### src/rtl/ahb_burst_slave_if.sv
// AHB slave bus plus downstream request/response channels for ahb_burst_slave.
// The slave modport is the DUT view; the master modport is the driving side.
interface ahb_burst_slave_if #(
    parameter int unsigned ADDR_W = 32,
    parameter int unsigned DATA_W = 32
);
    logic              Hsel;
    logic              Hwrite;
    logic              Hready;
    logic [1:0]        Htrans;
    logic [2:0]        Hsize;
    logic [2:0]        Hburst;
    logic [ADDR_W-1:0] Haddr;
    logic [DATA_W-1:0] Hwdata;
    logic              Hreadyout;
    logic              Hresp;
    logic [DATA_W-1:0] Hrdata;

    logic              req_valid;
    logic              req_ready;
    logic              req_write;
    logic [ADDR_W-1:0] req_addr;
    logic [DATA_W-1:0] req_wdata;
    logic              req_last;

    logic              rsp_valid;
    logic [DATA_W-1:0] rsp_rdata;
    logic              rsp_err;

    modport slave (
        input  Hsel, Hwrite, Hready, Htrans, Hsize, Hburst, Haddr, Hwdata,
        output Hreadyout, Hresp, Hrdata,
        output req_valid, req_write, req_addr, req_wdata, req_last,
        input  req_ready,
        input  rsp_valid, rsp_rdata, rsp_err
    );

    modport master (
        output Hsel, Hwrite, Hready, Htrans, Hsize, Hburst, Haddr, Hwdata,
        input  Hreadyout, Hresp, Hrdata,
        input  req_valid, req_write, req_addr, req_wdata, req_last,
        output req_ready,
        output rsp_valid, rsp_rdata, rsp_err
    );
endinterface

### src/rtl/ahb_burst_slave.sv
// AHB burst slave: turns AHB transfers into entries of an in-order request FIFO.
// Writes are posted; reads wait for one downstream response. Illegal transfers
// (misaligned or oversize) get a two-cycle ERROR response and are never queued.
// Optional macro AHB_BURST_SLAVE_ADDR_CHECK_EN: check each SEQ address against
// the INCR/WRAP address sequence and treat a mismatch as illegal.
module ahb_burst_slave #(
    parameter int unsigned ADDR_W = 32,
    parameter int unsigned DATA_W = 32,
    parameter int unsigned DEPTH  = 4
) (
    input logic              Hclk,
    input logic              Hresetn,
    ahb_burst_slave_if.slave bus
);
    localparam int unsigned PTR_W    = $clog2(DEPTH);
    localparam int unsigned CNT_W    = PTR_W + 1;
    localparam logic [2:0]  MAX_SIZE = (DATA_W == 64) ? 3'd3 : 3'd2;

    typedef enum logic [2:0] {
        S_IDLE, S_WR, S_RD, S_RWAIT, S_RDONE, S_ERR1, S_ERR2
    } state_e;

    state_e r_state;
    state_e w_state_next;

    // Address-phase capture for the current data phase
    logic [ADDR_W-1:0] r_addr;
    logic              r_last;
    logic [3:0]        r_beat;
    logic [DATA_W-1:0] r_hrdata;

    // Request FIFO
    logic              r_fifo_write [DEPTH];
    logic [ADDR_W-1:0] r_fifo_addr  [DEPTH];
    logic [DATA_W-1:0] r_fifo_wdata [DEPTH];
    logic              r_fifo_last  [DEPTH];
    logic [PTR_W-1:0]  r_wr_ptr;
    logic [PTR_W-1:0]  r_rd_ptr;
    logic [CNT_W-1:0]  r_count;

    logic              w_accept;
    logic              w_is_seq;
    logic [4:0]        w_burst_len;
    logic [3:0]        w_beat_idx;
    logic              w_last;
    logic [ADDR_W-1:0] w_align_mask;
    logic              w_addr_bad;
    logic              w_illegal;
    state_e            w_phase_state;
    logic              w_empty;
    logic              w_full;
    logic              w_pop;
    logic              w_stall;
    logic              w_push;
    logic [DATA_W-1:0] w_push_wdata;
    logic              w_hreadyout;
    logic              w_hresp;

    assign w_accept = bus.Hsel && bus.Hready && bus.Htrans[1];
    assign w_is_seq = (bus.Htrans == 2'b11);

    // Burst length and beat position of the transfer in its address phase
    always_comb begin
        w_burst_len = 5'd1;
        case (bus.Hburst)
            3'd2, 3'd3: w_burst_len = 5'd4;
            3'd4, 3'd5: w_burst_len = 5'd8;
            3'd6, 3'd7: w_burst_len = 5'd16;
            default:    w_burst_len = 5'd1;
        endcase
        w_beat_idx = w_is_seq ? r_beat + 4'd1 : 4'd0;
        w_last     = 1'b0;
        case (bus.Hburst)
            3'd0:    w_last = 1'b1;
            3'd1:    w_last = 1'b0;
            default: w_last = ({1'b0, w_beat_idx} == (w_burst_len - 5'd1));
        endcase
    end

    assign w_align_mask = ADDR_W'((32'd1 << bus.Hsize) - 32'd1);

`ifdef AHB_BURST_SLAVE_ADDR_CHECK_EN
    logic [ADDR_W-1:0] w_incr;
    logic [ADDR_W-1:0] w_sum;
    logic [ADDR_W-1:0] w_wrap_mask;
    logic [ADDR_W-1:0] w_exp_addr;
    logic              w_is_wrap;

    // Expected SEQ address: previous beat plus transfer size, wrapped for WRAPx
    always_comb begin
        w_incr      = ADDR_W'(32'd1 << bus.Hsize);
        w_sum       = r_addr + w_incr;
        w_wrap_mask = ADDR_W'(({27'd0, w_burst_len} << bus.Hsize) - 32'd1);
        w_is_wrap   = !bus.Hburst[0] && (bus.Hburst != 3'd0);
        w_exp_addr  = w_is_wrap ? ((r_addr & ~w_wrap_mask) | (w_sum & w_wrap_mask)) : w_sum;
        w_addr_bad  = w_is_seq && (bus.Haddr != w_exp_addr);
    end
`else
    assign w_addr_bad = 1'b0;
`endif

    assign w_illegal = (|(bus.Haddr & w_align_mask)) || (bus.Hsize > MAX_SIZE) || w_addr_bad;

    // Where a newly accepted address phase (or its absence) leads
    always_comb begin
        w_phase_state = S_IDLE;
        if (w_accept) begin
            if (w_illegal)       w_phase_state = S_ERR1;
            else if (bus.Hwrite) w_phase_state = S_WR;
            else                 w_phase_state = S_RD;
        end
    end

    // A pop in the same cycle frees the slot, so full only stalls without a pop
    assign w_empty      = (r_count == '0);
    assign w_full       = (r_count == CNT_W'(DEPTH));
    assign w_pop        = !w_empty && bus.req_ready;
    assign w_stall      = w_full && !w_pop;
    assign w_push       = ((r_state == S_WR) || (r_state == S_RD)) && !w_stall;
    assign w_push_wdata = (r_state == S_WR) ? bus.Hwdata : '0;

    // FSM state register
    always_ff @(posedge Hclk or negedge Hresetn) begin
        if (!Hresetn) r_state <= S_IDLE;
        else          r_state <= w_state_next;
    end

    // FSM next-state logic
    always_comb begin
        w_state_next = r_state;
        case (r_state)
            S_IDLE, S_RDONE, S_ERR2: w_state_next = w_phase_state;
            S_WR:    w_state_next = w_stall ? S_WR : w_phase_state;
            S_RD:    w_state_next = w_stall ? S_RD : S_RWAIT;
            S_RWAIT: begin
                if (bus.rsp_valid) w_state_next = bus.rsp_err ? S_ERR1 : S_RDONE;
            end
            S_ERR1:  w_state_next = S_ERR2;
            default: w_state_next = S_IDLE;
        endcase
    end

    // FSM outputs: AHB ready and error response
    always_comb begin
        w_hreadyout = 1'b1;
        w_hresp     = 1'b0;
        case (r_state)
            S_WR:    w_hreadyout = !w_stall;
            S_RD:    w_hreadyout = 1'b0;
            S_RWAIT: w_hreadyout = 1'b0;
            S_ERR1: begin
                w_hreadyout = 1'b0;
                w_hresp     = 1'b1;
            end
            S_ERR2:  w_hresp = 1'b1;
            default: w_hreadyout = 1'b1;
        endcase
    end

    // Address-phase capture, beat counter and read data register
    always_ff @(posedge Hclk or negedge Hresetn) begin
        if (!Hresetn) begin
            r_addr   <= '0;
            r_last   <= 1'b0;
            r_beat   <= '0;
            r_hrdata <= '0;
        end else begin
            if (w_accept) begin
                r_addr <= bus.Haddr;
                r_last <= w_last;
                r_beat <= w_beat_idx;
            end
            if ((r_state == S_RWAIT) && bus.rsp_valid && !bus.rsp_err) begin
                r_hrdata <= bus.rsp_rdata;
            end
        end
    end

    // Request FIFO storage, pointers and occupancy
    always_ff @(posedge Hclk or negedge Hresetn) begin
        if (!Hresetn) begin
            r_wr_ptr <= '0;
            r_rd_ptr <= '0;
            r_count  <= '0;
            for (int unsigned i = 0; i < DEPTH; i++) begin
                r_fifo_write[i] <= 1'b0;
                r_fifo_addr[i]  <= '0;
                r_fifo_wdata[i] <= '0;
                r_fifo_last[i]  <= 1'b0;
            end
        end else begin
            if (w_push) begin
                r_fifo_write[r_wr_ptr] <= (r_state == S_WR);
                r_fifo_addr[r_wr_ptr]  <= r_addr;
                r_fifo_wdata[r_wr_ptr] <= w_push_wdata;
                r_fifo_last[r_wr_ptr]  <= r_last;
                r_wr_ptr               <= r_wr_ptr + 1'b1;
            end
            if (w_pop) r_rd_ptr <= r_rd_ptr + 1'b1;
            case ({w_push, w_pop})
                2'b10:   r_count <= r_count + 1'b1;
                2'b01:   r_count <= r_count - 1'b1;
                default: r_count <= r_count;
            endcase
        end
    end

    assign bus.Hreadyout = w_hreadyout;
    assign bus.Hresp     = w_hresp;
    assign bus.Hrdata    = r_hrdata;
    assign bus.req_valid = !w_empty;
    assign bus.req_write = r_fifo_write[r_rd_ptr];
    assign bus.req_addr  = r_fifo_addr[r_rd_ptr];
    assign bus.req_wdata = r_fifo_wdata[r_rd_ptr];
    assign bus.req_last  = r_fifo_last[r_rd_ptr];
endmodule

### src/flat_wrapper.sv
// flat-port wrapper written by rule: the top's interface ports become plain ports
module ahb_burst_slave_flat 
#(
    parameter int unsigned ADDR_W = 32,
    parameter int unsigned DATA_W = 32,
    parameter int unsigned DEPTH  = 4
)
  (Hclk, Hresetn, bus_Hsel, bus_Hwrite, bus_Hready, bus_Htrans, bus_Hsize, bus_Hburst, bus_Haddr, bus_Hwdata, bus_Hreadyout, bus_Hresp, bus_Hrdata, bus_req_valid, bus_req_write, bus_req_addr, bus_req_wdata, bus_req_last, bus_req_ready, bus_rsp_valid, bus_rsp_rdata, bus_rsp_err);
  ahb_burst_slave_if #(.ADDR_W(ADDR_W), .DATA_W(DATA_W)) bus_i ();
  input logic Hclk;
  input logic Hresetn;
  input wire logic [$bits(bus_i.Hsel)-1:0] bus_Hsel;
  input wire logic [$bits(bus_i.Hwrite)-1:0] bus_Hwrite;
  input wire logic [$bits(bus_i.Hready)-1:0] bus_Hready;
  input wire logic [$bits(bus_i.Htrans)-1:0] bus_Htrans;
  input wire logic [$bits(bus_i.Hsize)-1:0] bus_Hsize;
  input wire logic [$bits(bus_i.Hburst)-1:0] bus_Hburst;
  input wire logic [$bits(bus_i.Haddr)-1:0] bus_Haddr;
  input wire logic [$bits(bus_i.Hwdata)-1:0] bus_Hwdata;
  output wire logic [$bits(bus_i.Hreadyout)-1:0] bus_Hreadyout;
  output wire logic [$bits(bus_i.Hresp)-1:0] bus_Hresp;
  output wire logic [$bits(bus_i.Hrdata)-1:0] bus_Hrdata;
  output wire logic [$bits(bus_i.req_valid)-1:0] bus_req_valid;
  output wire logic [$bits(bus_i.req_write)-1:0] bus_req_write;
  output wire logic [$bits(bus_i.req_addr)-1:0] bus_req_addr;
  output wire logic [$bits(bus_i.req_wdata)-1:0] bus_req_wdata;
  output wire logic [$bits(bus_i.req_last)-1:0] bus_req_last;
  input wire logic [$bits(bus_i.req_ready)-1:0] bus_req_ready;
  input wire logic [$bits(bus_i.rsp_valid)-1:0] bus_rsp_valid;
  input wire logic [$bits(bus_i.rsp_rdata)-1:0] bus_rsp_rdata;
  input wire logic [$bits(bus_i.rsp_err)-1:0] bus_rsp_err;
  assign bus_i.Hsel = bus_Hsel;
  assign bus_i.Hwrite = bus_Hwrite;
  assign bus_i.Hready = bus_Hready;
  assign bus_i.Htrans = bus_Htrans;
  assign bus_i.Hsize = bus_Hsize;
  assign bus_i.Hburst = bus_Hburst;
  assign bus_i.Haddr = bus_Haddr;
  assign bus_i.Hwdata = bus_Hwdata;
  assign bus_Hreadyout = bus_i.Hreadyout;
  assign bus_Hresp = bus_i.Hresp;
  assign bus_Hrdata = bus_i.Hrdata;
  assign bus_req_valid = bus_i.req_valid;
  assign bus_req_write = bus_i.req_write;
  assign bus_req_addr = bus_i.req_addr;
  assign bus_req_wdata = bus_i.req_wdata;
  assign bus_req_last = bus_i.req_last;
  assign bus_i.req_ready = bus_req_ready;
  assign bus_i.rsp_valid = bus_rsp_valid;
  assign bus_i.rsp_rdata = bus_rsp_rdata;
  assign bus_i.rsp_err = bus_rsp_err;
  ahb_burst_slave #(.ADDR_W(ADDR_W), .DATA_W(DATA_W), .DEPTH(DEPTH)) u_core (.Hclk(Hclk), .Hresetn(Hresetn), .bus(bus_i));
endmodule
### config.mk
export PLATFORM = ihp-sg13g2
export DESIGN_NAME = ahb_burst_slave_flat
export DESIGN_NICKNAME = d
export VERILOG_FILES = /design/src/rtl/ahb_burst_slave_if.sv /design/src/rtl/ahb_burst_slave.sv /design/src/flat_wrapper.sv
export SDC_FILE = /design/constraint.sdc
export NUM_CORES = 1
export LEC_CHECK = 0
export ABC_CLOCK_PERIOD_IN_PS = 1600
export BUFFER_PORTS_ARGS = -buffer_cell sg13g2_buf_4
export CELL_PAD_IN_SITES_DETAIL_PLACEMENT = 2
export CELL_PAD_IN_SITES_GLOBAL_PLACEMENT = 2
export CORE_MARGIN = 24
export CORE_UTILIZATION = 44
export DETAILED_ROUTE_END_ITERATION = 8
export PLACE_DENSITY = 0.78
export SYNTH_ARGS = -nofsm -noshare
export SYNTH_HDL_FRONTEND = slang
export SYNTH_SLANG_ARGS = --single-unit
### constraint.sdc
create_clock -name Hclk -period 1.6 [get_ports Hclk]
set_input_delay 0.32 -clock Hclk [delete_from_list [all_inputs] [get_ports Hclk]]
set_output_delay 0.32 -clock Hclk [all_outputs]
set_load 0.005 [all_outputs]
Yosys cells after proc, flatten, opt, wreduce, memory -nomap -nowiden:

Index checks and enable logic that the tools add are counted.

* add/sub/neg operators: 7
* order comparisons: 4
* eq/ne operators: 19
* shift operators: 1
* multiplexer cells: 35
* bitwise logic cells: 3
* reduce and logical (&&, ||, !) cells: 25

Operator list (count)
* $bwmux 128: 2
* $mux 32: 6
* $bmux 32 s2: 2
* $demux 32 s2: 1
* $and 32x32->32: 1
* $reduce_or 32->1: 1
* $shl 1x3->32 const A: 1
* $sub 32x1->32 const B: 1
* $eq 3x3->1 const B: 8
* $pmux 3 s5: 1
* $pmux 5 s3: 1
* $eq 3x2->1 const B: 4
* $mux 3: 4
* $logic_not 3->1: 3
* $bwmux 4: 2
* $logic_and 1x1->1: 8
* $mux 1: 8
* $reduce_or 2->1: 4
* $eq 3x1->1 const B: 2
* $ge 3x3->1 const B: 2
* $not 2->3: 2
* $pmux 3 s2: 1
* $reduce_or 3->1: 2
* $eq 4x5->1: 1
* other kinds (18): 26

* register bits after elaboration: 343
* output and inout port bits: 101
* word-level logic and storage cells: 118

Longest topological paths before layout:

Gate-level depths: netlist of run 1.

* depth after elaboration: 9
* depth in mapped cells: 9
* gate-level depth less buffers: 4

Least setup slack after synthesis of run 1:

OpenSTA, ideal clock, no wires.

* path kind: flip-flop to output port
* start point: register u_core.r_rd_ptr[0]
* end point: output port bus_req_addr[13]
* arrival: 0.980 ns
* required time: 1.280 ns
* path slack: 0.300 ns
* cell stages (with the launch flop): 5
* buffers on the path: 3
* cells stage by stage: dfrbpq_1 -> buf_1 -> buf_2 -> buf_2 -> mux4_1

* cells in the longest elaborated chain, start to end: 4

RTL lines
* start, declared: RTL line ahb_burst_slave.sv:38 `logic [PTR_W-1:0] r_rd_ptr;`
* start signal, assigned: RTL line ahb_burst_slave.sv:199 `if (w_pop) r_rd_ptr <= r_rd_ptr + 1'b1;`
* $not 2->3 (not written as such): RTL line ahb_burst_slave.sv:213 `assign bus.req_addr = r_fifo_addr[r_rd_ptr];`
* $bmux 32 s2: RTL line ahb_burst_slave.sv:213
* $mux 32 (not written as such) (2 in a row): RTL line ahb_burst_slave.sv:213
* end, declared: RTL line flat_wrapper.sv:25 `output wire logic [$bits(bus_i.req_addr)-1:0] bus_req_addr;`

Every way passes these cells. The select of a mux whose other input is x is not followed.

Worst setup path in the final report of run 1:

* start point: register u_core.r_rd_ptr[0]
* end point: output port bus_req_addr[0]

Same word-level chain as after synthesis.

==> results_dict.tcl, run 1 <==
set metrics [dict create \
    outcome "finished, final reports clean" \
    ios 213 \
    fanout_violations 0 \
    cp-end-kind "output pin" \
    worstSetupPathType "register to output pin" \
    clock_path_buffers 3 \
    power.density_mw_per_mm2 1050 \
    fin_crit_ns 1.50 \
    cts_buffers 52 \
    worstMarginPinSlew_ns 0.323 \
    drv_cap 0 \
    worstPathRequired_ns 1.28 \
    r2r_start "u_core.r_count[1]" \
    tap_cells 0 \
    dp.final_hpwl_mm 43.0 \
    cts.clk_slew.worst_paths_ns 0.03 \
    initial_core_util_pct 44.5 \
    ys.flop_type "dfrbpq_1" \
    hold_path_depth 2 \
    via_per_inst 6.71 \
    placement.io_buffers 212 \
    timing.final.crit_share_pct 93.9 \
    finalNonFillerCells 1328 \
    ys_seq_elements 343 \
    ir_drop_mv 16.0 \
    finalSetupViolCount 0 \
    die_area_sq_mm 0.0901 \
    synth-seq-area-share_pct 60.1 \
    drc 0 \
    gp_congestion 0.534 \
    placedCellCount 1270 \
    antenna_found_initial 0 \
    r2r_end "u_core.r_fifo_addr[1]" \
    rsz0062_at_grt "false" \
    final_layout_size_suffix_gt1_share_pct 26.1 \
    ant_nets 0 \
    grt_pass1_wl_mm 84.0 \
    track_usage_pct 8.10 \
    synth.yosys.warnings 1 \
    fp.dieW_microns 300 \
    cts_root_buf "buf_8" \
    cp.arrival_ns 1.18 \
    tns_ns 0 \
    fp.coreArea_sq_mm 0.0629 \
    syn_inst 951 \
    max_stage_delay_ns 0.30 \
    clock_sinks 343 \
    syn_area_sq_mm 0.0280 \
    grt.overflow.total 0 \
    nFillCells 3286 \
    rrSetupSlack_ns 0.13 \
    crit_path_top_delay_cell "mux4_1" \
    antenna_cells 0 \
    tritoncts "built" \
    clock_skew_ns 0.0161 \
    leakagePower_uw 2.10 \
    worstPathCellList "buf_8, buf_4, mux4_1, buf_4" \
    hold_class "input pin to register" \
    wire_per_inst_microns 42.3 \
    finalHoldViolations 0 \
    crit_top_cell "buf_4" \
    hold_end "u_core.bus.Hrdata[27]" \
    fmax_mhz 665 \
    synthToLayoutAreaGrowth_pct 21.2 \
    via_count 8909 \
    r2r_cells 7 \
    num_rows 66 \
    cts_htree_levels 3 \
    postSynthAreaPerCell_sq_um 29.4 \
    p_total_uw 35500 \
    maxSlewViolCount 0 \
    wl_mm 56.1 \
    timing.slew.headroom_pct 87.1 \
    ys_types 32 \
    startpoint "u_core.r_rd_ptr[0]" \
    worstSetupStartpointType "register" \
    grt_max_degree 9 \
    drtIter0Drc 304 \
    grt_pass1_vias 10600 \
    clock_latency_ns 0.33 \
    fin_nets 1436 \
    dr.pass1.iters 4 \
    worstHoldStart "bus_rsp_rdata[27]" \
    synthesis.nets 1063 \
    chipHeight_microns 300 \
    crit_fanout 8 \
]
==> cell usage in the layout (no fill, tap or decap), drive strengths merged <==
cell,n
a21o,2
a21oi,8
a221oi,5
a22oi,3
and2,37
and3,2
and4,2
buf,447
dfrbpq,343
inv,11
mux2,328
mux4,66
nand2,13
nand2b,4
nand3,9
nand3b,3
nand4,1
nor2,7
nor2b,5
nor3,8
nor4,6
o21ai,10
or2,2
xnor2,4
xor2,2
==> power breakdown <==
part / internal, uW / switching (uW)
sequential: 16500 / 1410
combinational: 6710 / 3590
clock: 4750 / 2520
==> layout make-up <==
| cell class | count | area (sq um) | area share, % |
|---|---|---|---|
| Sequential cell | 343 | 16800 | 49.6 |
| Multi-Input combinational cell | 527 | 9760 | 28.8 |
| Inverter | 10 | 54.4 | 0.161 |
| Timing Repair Buffer | 390 | 4880 | 14.4 |
| Clock buffer | 57 | 2390 | 7.05 |
| Clock inverter | 1 | 5.44 | 0.0161 |
==> worst max-delay path by stage <==
stage                                  end  slack (ns)  cells past startpoint
floorplan                 bus_req_addr[13]        0.30                      4
global placement    u_core.r_fifo_addr[81]        0.03                      8
detailed placement  u_core.r_fifo_addr[38]       -0.01                      8
CTS                      bus_req_wdata[15]       0.006                      5
global route               bus_req_addr[0]       0.008                      4
finish                     bus_req_addr[0]         0.1                      4
==> critical path: cells and delay by family (launching register included) <==
kind                   cells  cell delay [ns]
buffers and inverters      3             0.36
multiplexers               1             0.30
flip-flops                 1             0.20
==> through the flow <==
stage | setup slack (ns) | hold slack (ns) | util (%) | area (sq um)
2_1_floorplan | 0.300 | 0.289 | - | 28000
3_3_place_gp | 0.0317 | 0.307 | 50.0 | 31400
3_5_place_dp | -0.0109 | 0.311 | 50.0 | 31400
4_1_cts | 0.00625 | 0.150 | 53.9 | 33900
5_1_grt | 0.00793 | 0.139 | 53.9 | 33900
6_report | 0.0970 | 0.185 | 53.9 | 33900
==> synth_stat cells (all sizes together) (5+ instances only) <==
| cell type | instances | area [sq um] |
|---|---|---|
| dfrbpq | 343 | 16800 |
| mux2 | 328 | 5950 |
| buf | 71 | 1360 |
| mux4 | 66 | 2510 |
| and2 | 37 | 336 |
| nand2 | 13 | 98.0 |
| inv | 10 | 54.4 |
| o21ai | 10 | 90.7 |
| nand3 | 9 | 81.6 |
| a21oi | 8 | 72.6 |
| nor3 | 8 | 72.6 |
| nor2 | 7 | 54.4 |
| nor4 | 6 | 65.3 |
| a221oi | 5 | 72.6 |
| nor2b | 5 | 49.0 |
==> logic make-up (layout without fill, tap and decap cells) <==
| group | Yosys count | in the layout | synth area share (%) |
|---|---|---|---|
| AO/OA/AOI/OAI | 28 | 28 | 1.05 |
| XOR/XNOR | 6 | 6 | 0.311 |
| buffers and inverters | 81 | 458 | 5.04 |
| flip-flops | 343 | 343 | 60.1 |
| multiplexers | 394 | 394 | 30.3 |
| AND/OR/NAND/NOR | 99 | 99 | 3.27 |
==> registers in the layout (all words and copies together) (netlist names) <==
signal / cells
u_core.r_beat: 4
u_core.bus.Hrdata: 32
u_core.r_wr_ptr: 2
u_core.r_addr: 32
u_core.r_fifo_addr: 128
u_core.r_fifo_write: 4
u_core.r_fifo_wdata: 128
u_core.r_state: 3
u_core.r_last: 1
u_core.r_fifo_last: 4
u_core.r_count: 3
u_core.r_rd_ptr: 2
==> timing repair <==
item,CTS,global route
endpoints found under the hold margin,0,0
resized for setup,11,3
setup buffers,0,0
hold buffers,0,0
pin swaps,0,0
endpoints found under the setup margin,43,113
==> per-layer routing <==
layer	track usage, %	wire length [microns]	part of all wire, %
Metal5	0	0	0
Metal2	20.0	31000	55
Metal3	13.1	24900	44
Metal4	0	253	0.45
Power figures use the tool's default switching activity.
==> run 2: changes to the inputs <==
Settings changed: CORE_MARGIN 24 to 25, CTS_CLUSTER_SIZE set to 5.
==> run 2 against run 1 <==
Compared with the run above: the flow now finishes with violations (fanout limit); register-to-register slack hardly changed; die area is 1.3% higher; global-route usage is 0.57 points higher; power is 15% higher; fmax is 2.1% lower; critical path depth stayed put; clock power is 66% higher; clock skew is 0.0062 ns lower; combinational power is 5% higher; sequential power hardly changed; critical path type unchanged; critical endpoint is now bus_req_addr[6].
==> results_dict.tcl, run 2 (synthesized netlist as in run 1, its figures left out) <==
set metrics [dict create \
    outcome "finished, violations left" \
    violations "fanout limit" \
    wire_per_inst_microns 44.1 \
    antenna_cells 0 \
    cts_hold_buf 0 \
    fanout_violations 1 \
    cts_buffers 86 \
    chipHeight_microns 302 \
    wl_mm 60.4 \
    dr.pass1.iters 4 \
    maxSlewViolCount 0 \
    track_usage_pct 8.67 \
    top_regs "u_core.r_fifo_addr: 128 flops, u_core.r_fifo_wdata: 128 flops" \
    ios 213 \
    via_per_inst 6.74 \
    leakagePower_uw 2.02 \
    grt.overflow.total 0 \
    gp_congestion 0.508 \
    hold_class "input pin to register" \
    grt_pass1_vias 10700 \
    crit_fanout 8 \
    grt_pass1_wl_mm 89.6 \
    tritoncts "built" \
    fin_crit_ns 1.53 \
    layout_commonest_cell "dfrbpq_1" \
    ant_nets 0 \
    clock_sinks 343 \
    clock_latency_ns 0.40 \
    drt-metal2-wl_mm 34.4 \
    cts_root_buf "buf_8" \
    fin_nets 1470 \
    clock_skew_ns 0.00985 \
    die_area_sq_mm 0.0913 \
    wl_metal4_microns 248 \
    worstSetupStartpointType "register" \
    fmax_mhz 652 \
    placement.io_buffers 212 \
    timing.slew.headroom_pct 86.9 \
    nFillCells 3098 \
    hold_ws_ns 0.116 \
    clock_path_buffers 3 \
    drc 0 \
    rsz0062_at_grt "true" \
    grt_max_degree 17 \
    via_count 9224 \
    worstMarginPinSlew_ns 0.328 \
    drtIter0Drc 295 \
    cts.clk_slew.worst_paths_ns 0.02 \
    final_layout_size_suffix_gt1_share_pct 29.8 \
    cts_htree_levels 4 \
    final_cell_mix "dfrbpq_1, mux2_1, buf_4" \
    fp.coreArea_sq_mm 0.0627 \
    finalHoldViolations 0 \
    finalSetupViolCount 0 \
    final_core_util_pct 57.8 \
    initial_core_util_pct 44.6 \
    drv_cap 0 \
    fp.dieW_microns 302 \
    dpl_worst_slack_ns -0.0249 \
    worstPathRequired_ns 1.28 \
    tap_cells 0 \
    antenna_found_initial 0 \
    finalWorstSetupSlack_ns 0.0654 \
    num_rows 66 \
    cp.arrival_ns 1.21 \
    worstSetupPathType "register to output pin" \
    synthToLayoutAreaGrowth_pct 29.7 \
    dr_wl_metal3_mm 25.7 \
    power.density_mw_per_mm2 1130 \
    timing.final.crit_share_pct 95.9 \
    dp.final_hpwl_mm 42.9 \
    ir_drop_mv 17.4 \
    cp-end-kind "output pin" \
]
-- run 2: worst paths after layout --
path                                         start                 endpoint  slack [ns]  cells after the start
setup / recovery                u_core.r_rd_ptr[0]          bus_req_addr[6]        0.07                      4
hold reg to reg            u_core.r_fifo_addr[103]  u_core.r_fifo_addr[103]        0.31                      1
hold / removal                       bus_Haddr[18]        u_core.r_addr[18]        0.12                      2
max in group asynchronous                  Hresetn  u_core.r_fifo_wdata[95]        0.82                      4
setup reg to reg                 u_core.r_state[1]   u_core.r_fifo_addr[93]        0.13                      7
min in group asynchronous                  Hresetn    u_core.r_fifo_addr[9]        0.25                      2
-- run 2: routing by layer --
metal   track usage (%)  vias to the layer above  part of all wire (%)
Metal5                0                        -                     0
Metal4                0                        0                  0.41
Metal3             13.2                       34                    43
Metal2             22.5                     4503                    57
Metal1                -                     4687                     -
-- run 2: worst max-delay path, stage by stage, from the launching register on --
cell and delay, ns:
dfrbpq_2 0.20, buf_8 0.11, buf_16 0.10, mux4_1 0.29, buf_4 0.11
-- run 2: final cells by class --
type / count / area [sq um] / share of cell area (%)
sequential: 343 / 16800 / 46.3
multi-input combinational: 527 / 9760 / 26.9
timing repair buffer: 390 / 5280 / 14.6
clock buffer: 97 / 4380 / 12.1
inverter: 10 / 54.4 / 0.150
clock inverter: 1 / 7.26 / 0.0200
-- run 2: where the power goes --
group | internal (uW) | switching (uW) | total, uW
logic | 7040 | 3770 | 10800
clock network | 8720 | 3340 | 12100
registers | 16500 | 1480 | 18000
total | 32300 | 8590 | 40900
-- run 2: stage by stage --
stage	total power [uW]	std cells	area, sq um	TNS, ns
after floorplan	24500	951	28000	0
after global placement	28200	1269	31600	0
after detailed placement	28500	1269	31600	-0.225
after CTS	41000	1367	36200	-0.0107
after global routing	42400	1368	36300	-0.142
final	40900	1368	36300	0
-- run 2: what timing repair did --
action	4_1_cts	5_1_grt
pin swaps	0	1
endpoints found under the hold margin	0	0
gates resized for setup	30	11
gates cloned	0	0
setup buffers	0	1
setup endpoints to repair	59	115
==> run 3: changes to the inputs <==
Settings changed: CORE_UTILIZATION 44 to 40, PLACE_DENSITY 0.78 to 0.71, REMOVE_ABC_BUFFERS set to 1.
==> run 3 against run 2 <==
Compared with the run above: the flow still finishes with violations (fanout limit); highest routed layer unchanged; register-to-register slack improved by 0.05 ns; final area barely moved; largest cell class unchanged; clock-buffer cell count did not move; worst hold slack got worse by 0.0052 ns; final cell count rose by 0.22%; sequential power barely moved; worst setup slack improved by 0.00076 ns; critical path depth did not move; sequential cell count did not move.
==> results_dict.tcl, run 3 (synthesized netlist as in run 1, its figures left out) <==
set metrics [dict create \
    timing.final.crit_share_pct 95.9 \
    ir_drop_mv 20.1 \
    worstPathRequired_ns 1.28 \
    grt_pass1_vias 10900 \
    drtIter0Drc 365 \
    tap_cells 0 \
    multi_input_area_sq_mm 0.00976 \
    clock_path_buffers 3 \
    cts_htree_levels 4 \
    final_layout_size_suffix_gt1_share_pct 30.1 \
    via_per_inst 6.68 \
    tns_ns 0 \
    grt_max_degree 17 \
    fin_nets 1473 \
    r2r_end "u_core.r_fifo_addr[105]" \
    cp-end-kind "output pin" \
    fp.coreArea_sq_mm 0.0689 \
    fp.dieW_microns 314 \
    cts_root_buf "buf_8" \
    final_core_util_pct 52.7 \
    antenna_cells 0 \
    critPathCapture "bus_req_addr[16]" \
    hold_class "input pin to register" \
    grt_pass1_wl_mm 87.1 \
    dp.final_hpwl_mm 43.0 \
    path_buf_inv 3 \
    maxSlewViolCount 0 \
    drc 0 \
    seq_area_sq_mm 0.0168 \
    via_count 9155 \
    finalHoldViolations 0 \
    outcome "finished, violations left" \
    path_depth 4 \
    placement.io_buffers 212 \
    hold_ws_ns 0.111 \
    cp.arrival_ns 1.21 \
    tritoncts "built" \
    synthToLayoutAreaGrowth_pct 29.7 \
    gp_congestion 0.562 \
    clock_sinks 343 \
    worstSetupStartpointType "register" \
    ant_nets 0 \
    fanout_violations 1 \
    crit_top_cell "buf_16" \
    grt.overflow.total 0 \
    p_total_uw 40700 \
    crit_fanout 8 \
    die_area_sq_mm 0.0989 \
    drv_cap 0 \
    rrSetupSlack_ns 0.18 \
    worstSetupPathType "register to output pin" \
    cts_buffers 86 \
    final_cell_mix "dfrbpq_1, mux2_1, buf_4" \
    initial_core_util_pct 40.6 \
    finalNonFillerCells 1371 \
    r2r_start "u_core.r_state[1]" \
    track_usage_pct 7.68 \
    wl_mm 57.9 \
    crit_family "buffers and inverters" \
    fmax_mhz 652 \
    num_rows 69 \
    wire_per_inst_microns 42.3 \
    layout_commonest_cell "dfrbpq_1" \
    clock_skew_ns 0.00748 \
    worstPathCellList "buf_16, buf_16, mux4_1, buf_8" \
    crit_path_top_delay_cell "mux4_1" \
    r2r_cells 7 \
    startpoint "u_core.r_rd_ptr[0]" \
    leakagePower_uw 2.39 \
    top_regs "u_core.r_fifo_addr: 128 flops, u_core.r_fifo_wdata: 128 flops" \
    max_stage_delay_ns 0.28 \
    rsz0062_at_grt "true" \
    chipHeight_microns 314 \
    violations "fanout limit" \
    antenna_found_initial 0 \
    clock_latency_ns 0.40 \
    nFillCells 3593 \
    power.density_mw_per_mm2 1120 \
    ios 213 \
    dr.pass1.iters 4 \
    finalSetupViolCount 0 \
    worstMarginPinSlew_ns 0.325 \
    cts_hold_buf 0 \
    cts.clk_slew.worst_paths_ns 0.02 \
    timing.slew.headroom_pct 87.1 \
    fin_crit_ns 1.53 \
    placedCellCount 1267 \
]
==> run 3: cell count changes in the layout (fill, tap and decap cells not counted), sizes merged <==
cell	change
buf	+3
==> run 3: cell type report <==
type                       count  share of cell area, %
clock buffer                  97                   12.1
sequential                   343                   46.3
inverter                      10                  0.150
multi-input combinational    527                   26.9
clock inverter                 1                 0.0200
timing repair buffer         393                   14.5
==> run 3: metal layers <==
metal / GRT usage [%] / part of all wire (%) / vias up / routed length (microns)
Metal2: 17.7 / 51 / 4427 / 29600
Metal5: 0 / 0 / - / 0
Metal4: 0 / 0.28 / 0 / 163
Metal3: 13.4 / 49 / 29 / 28200
Metal1: - / - / 4699 / -
==> run 3: timing repair <==
item / 4_1_cts / 5_1_grt
endpoints found under the setup margin: 63 / 138
gates resized for setup: 45 / 19
hold endpoints to repair: 0 / 0
pin swaps: 0 / 1
cloned: 0 / 0
setup buffers: 2 / 5
==> run 3: power breakdown <==
part	total [uW]	internal (uW)	switching, uW
Sequential	17900	16500	1400
Combinational	10800	7080	3690
Clock	12000	8730	3310
Total	40700	32300	8400
==> run 3: worst min-delay path by stage <==
stage,startpoint,end,slack (ns),cells past startpoint
after global routing,bus_rsp_rdata[1],u_core.bus.Hrdata[1],0.06,2
after floorplan,u_core.r_wr_ptr[1],u_core.r_wr_ptr[1],0.29,1
after global placement,u_core.r_fifo_addr[61],u_core.r_fifo_addr[61],0.31,1
after detailed placement,u_core.r_fifo_wdata[120],u_core.r_fifo_wdata[120],0.31,1
after CTS,bus_rsp_rdata[8],u_core.bus.Hrdata[8],0.07,2
final,bus_Haddr[12],u_core.r_addr[12],0.11,2
==> run 3: stage by stage <==
stage	setup WS [ns]	instance area, sq um
after global placement	-0.0108	31400
after CTS	-0.00454	36100
after detailed placement	-0.0741	31400
after global routing	-0.0261	36300
after floorplan	-1.78	26600
final	0.0662	36300
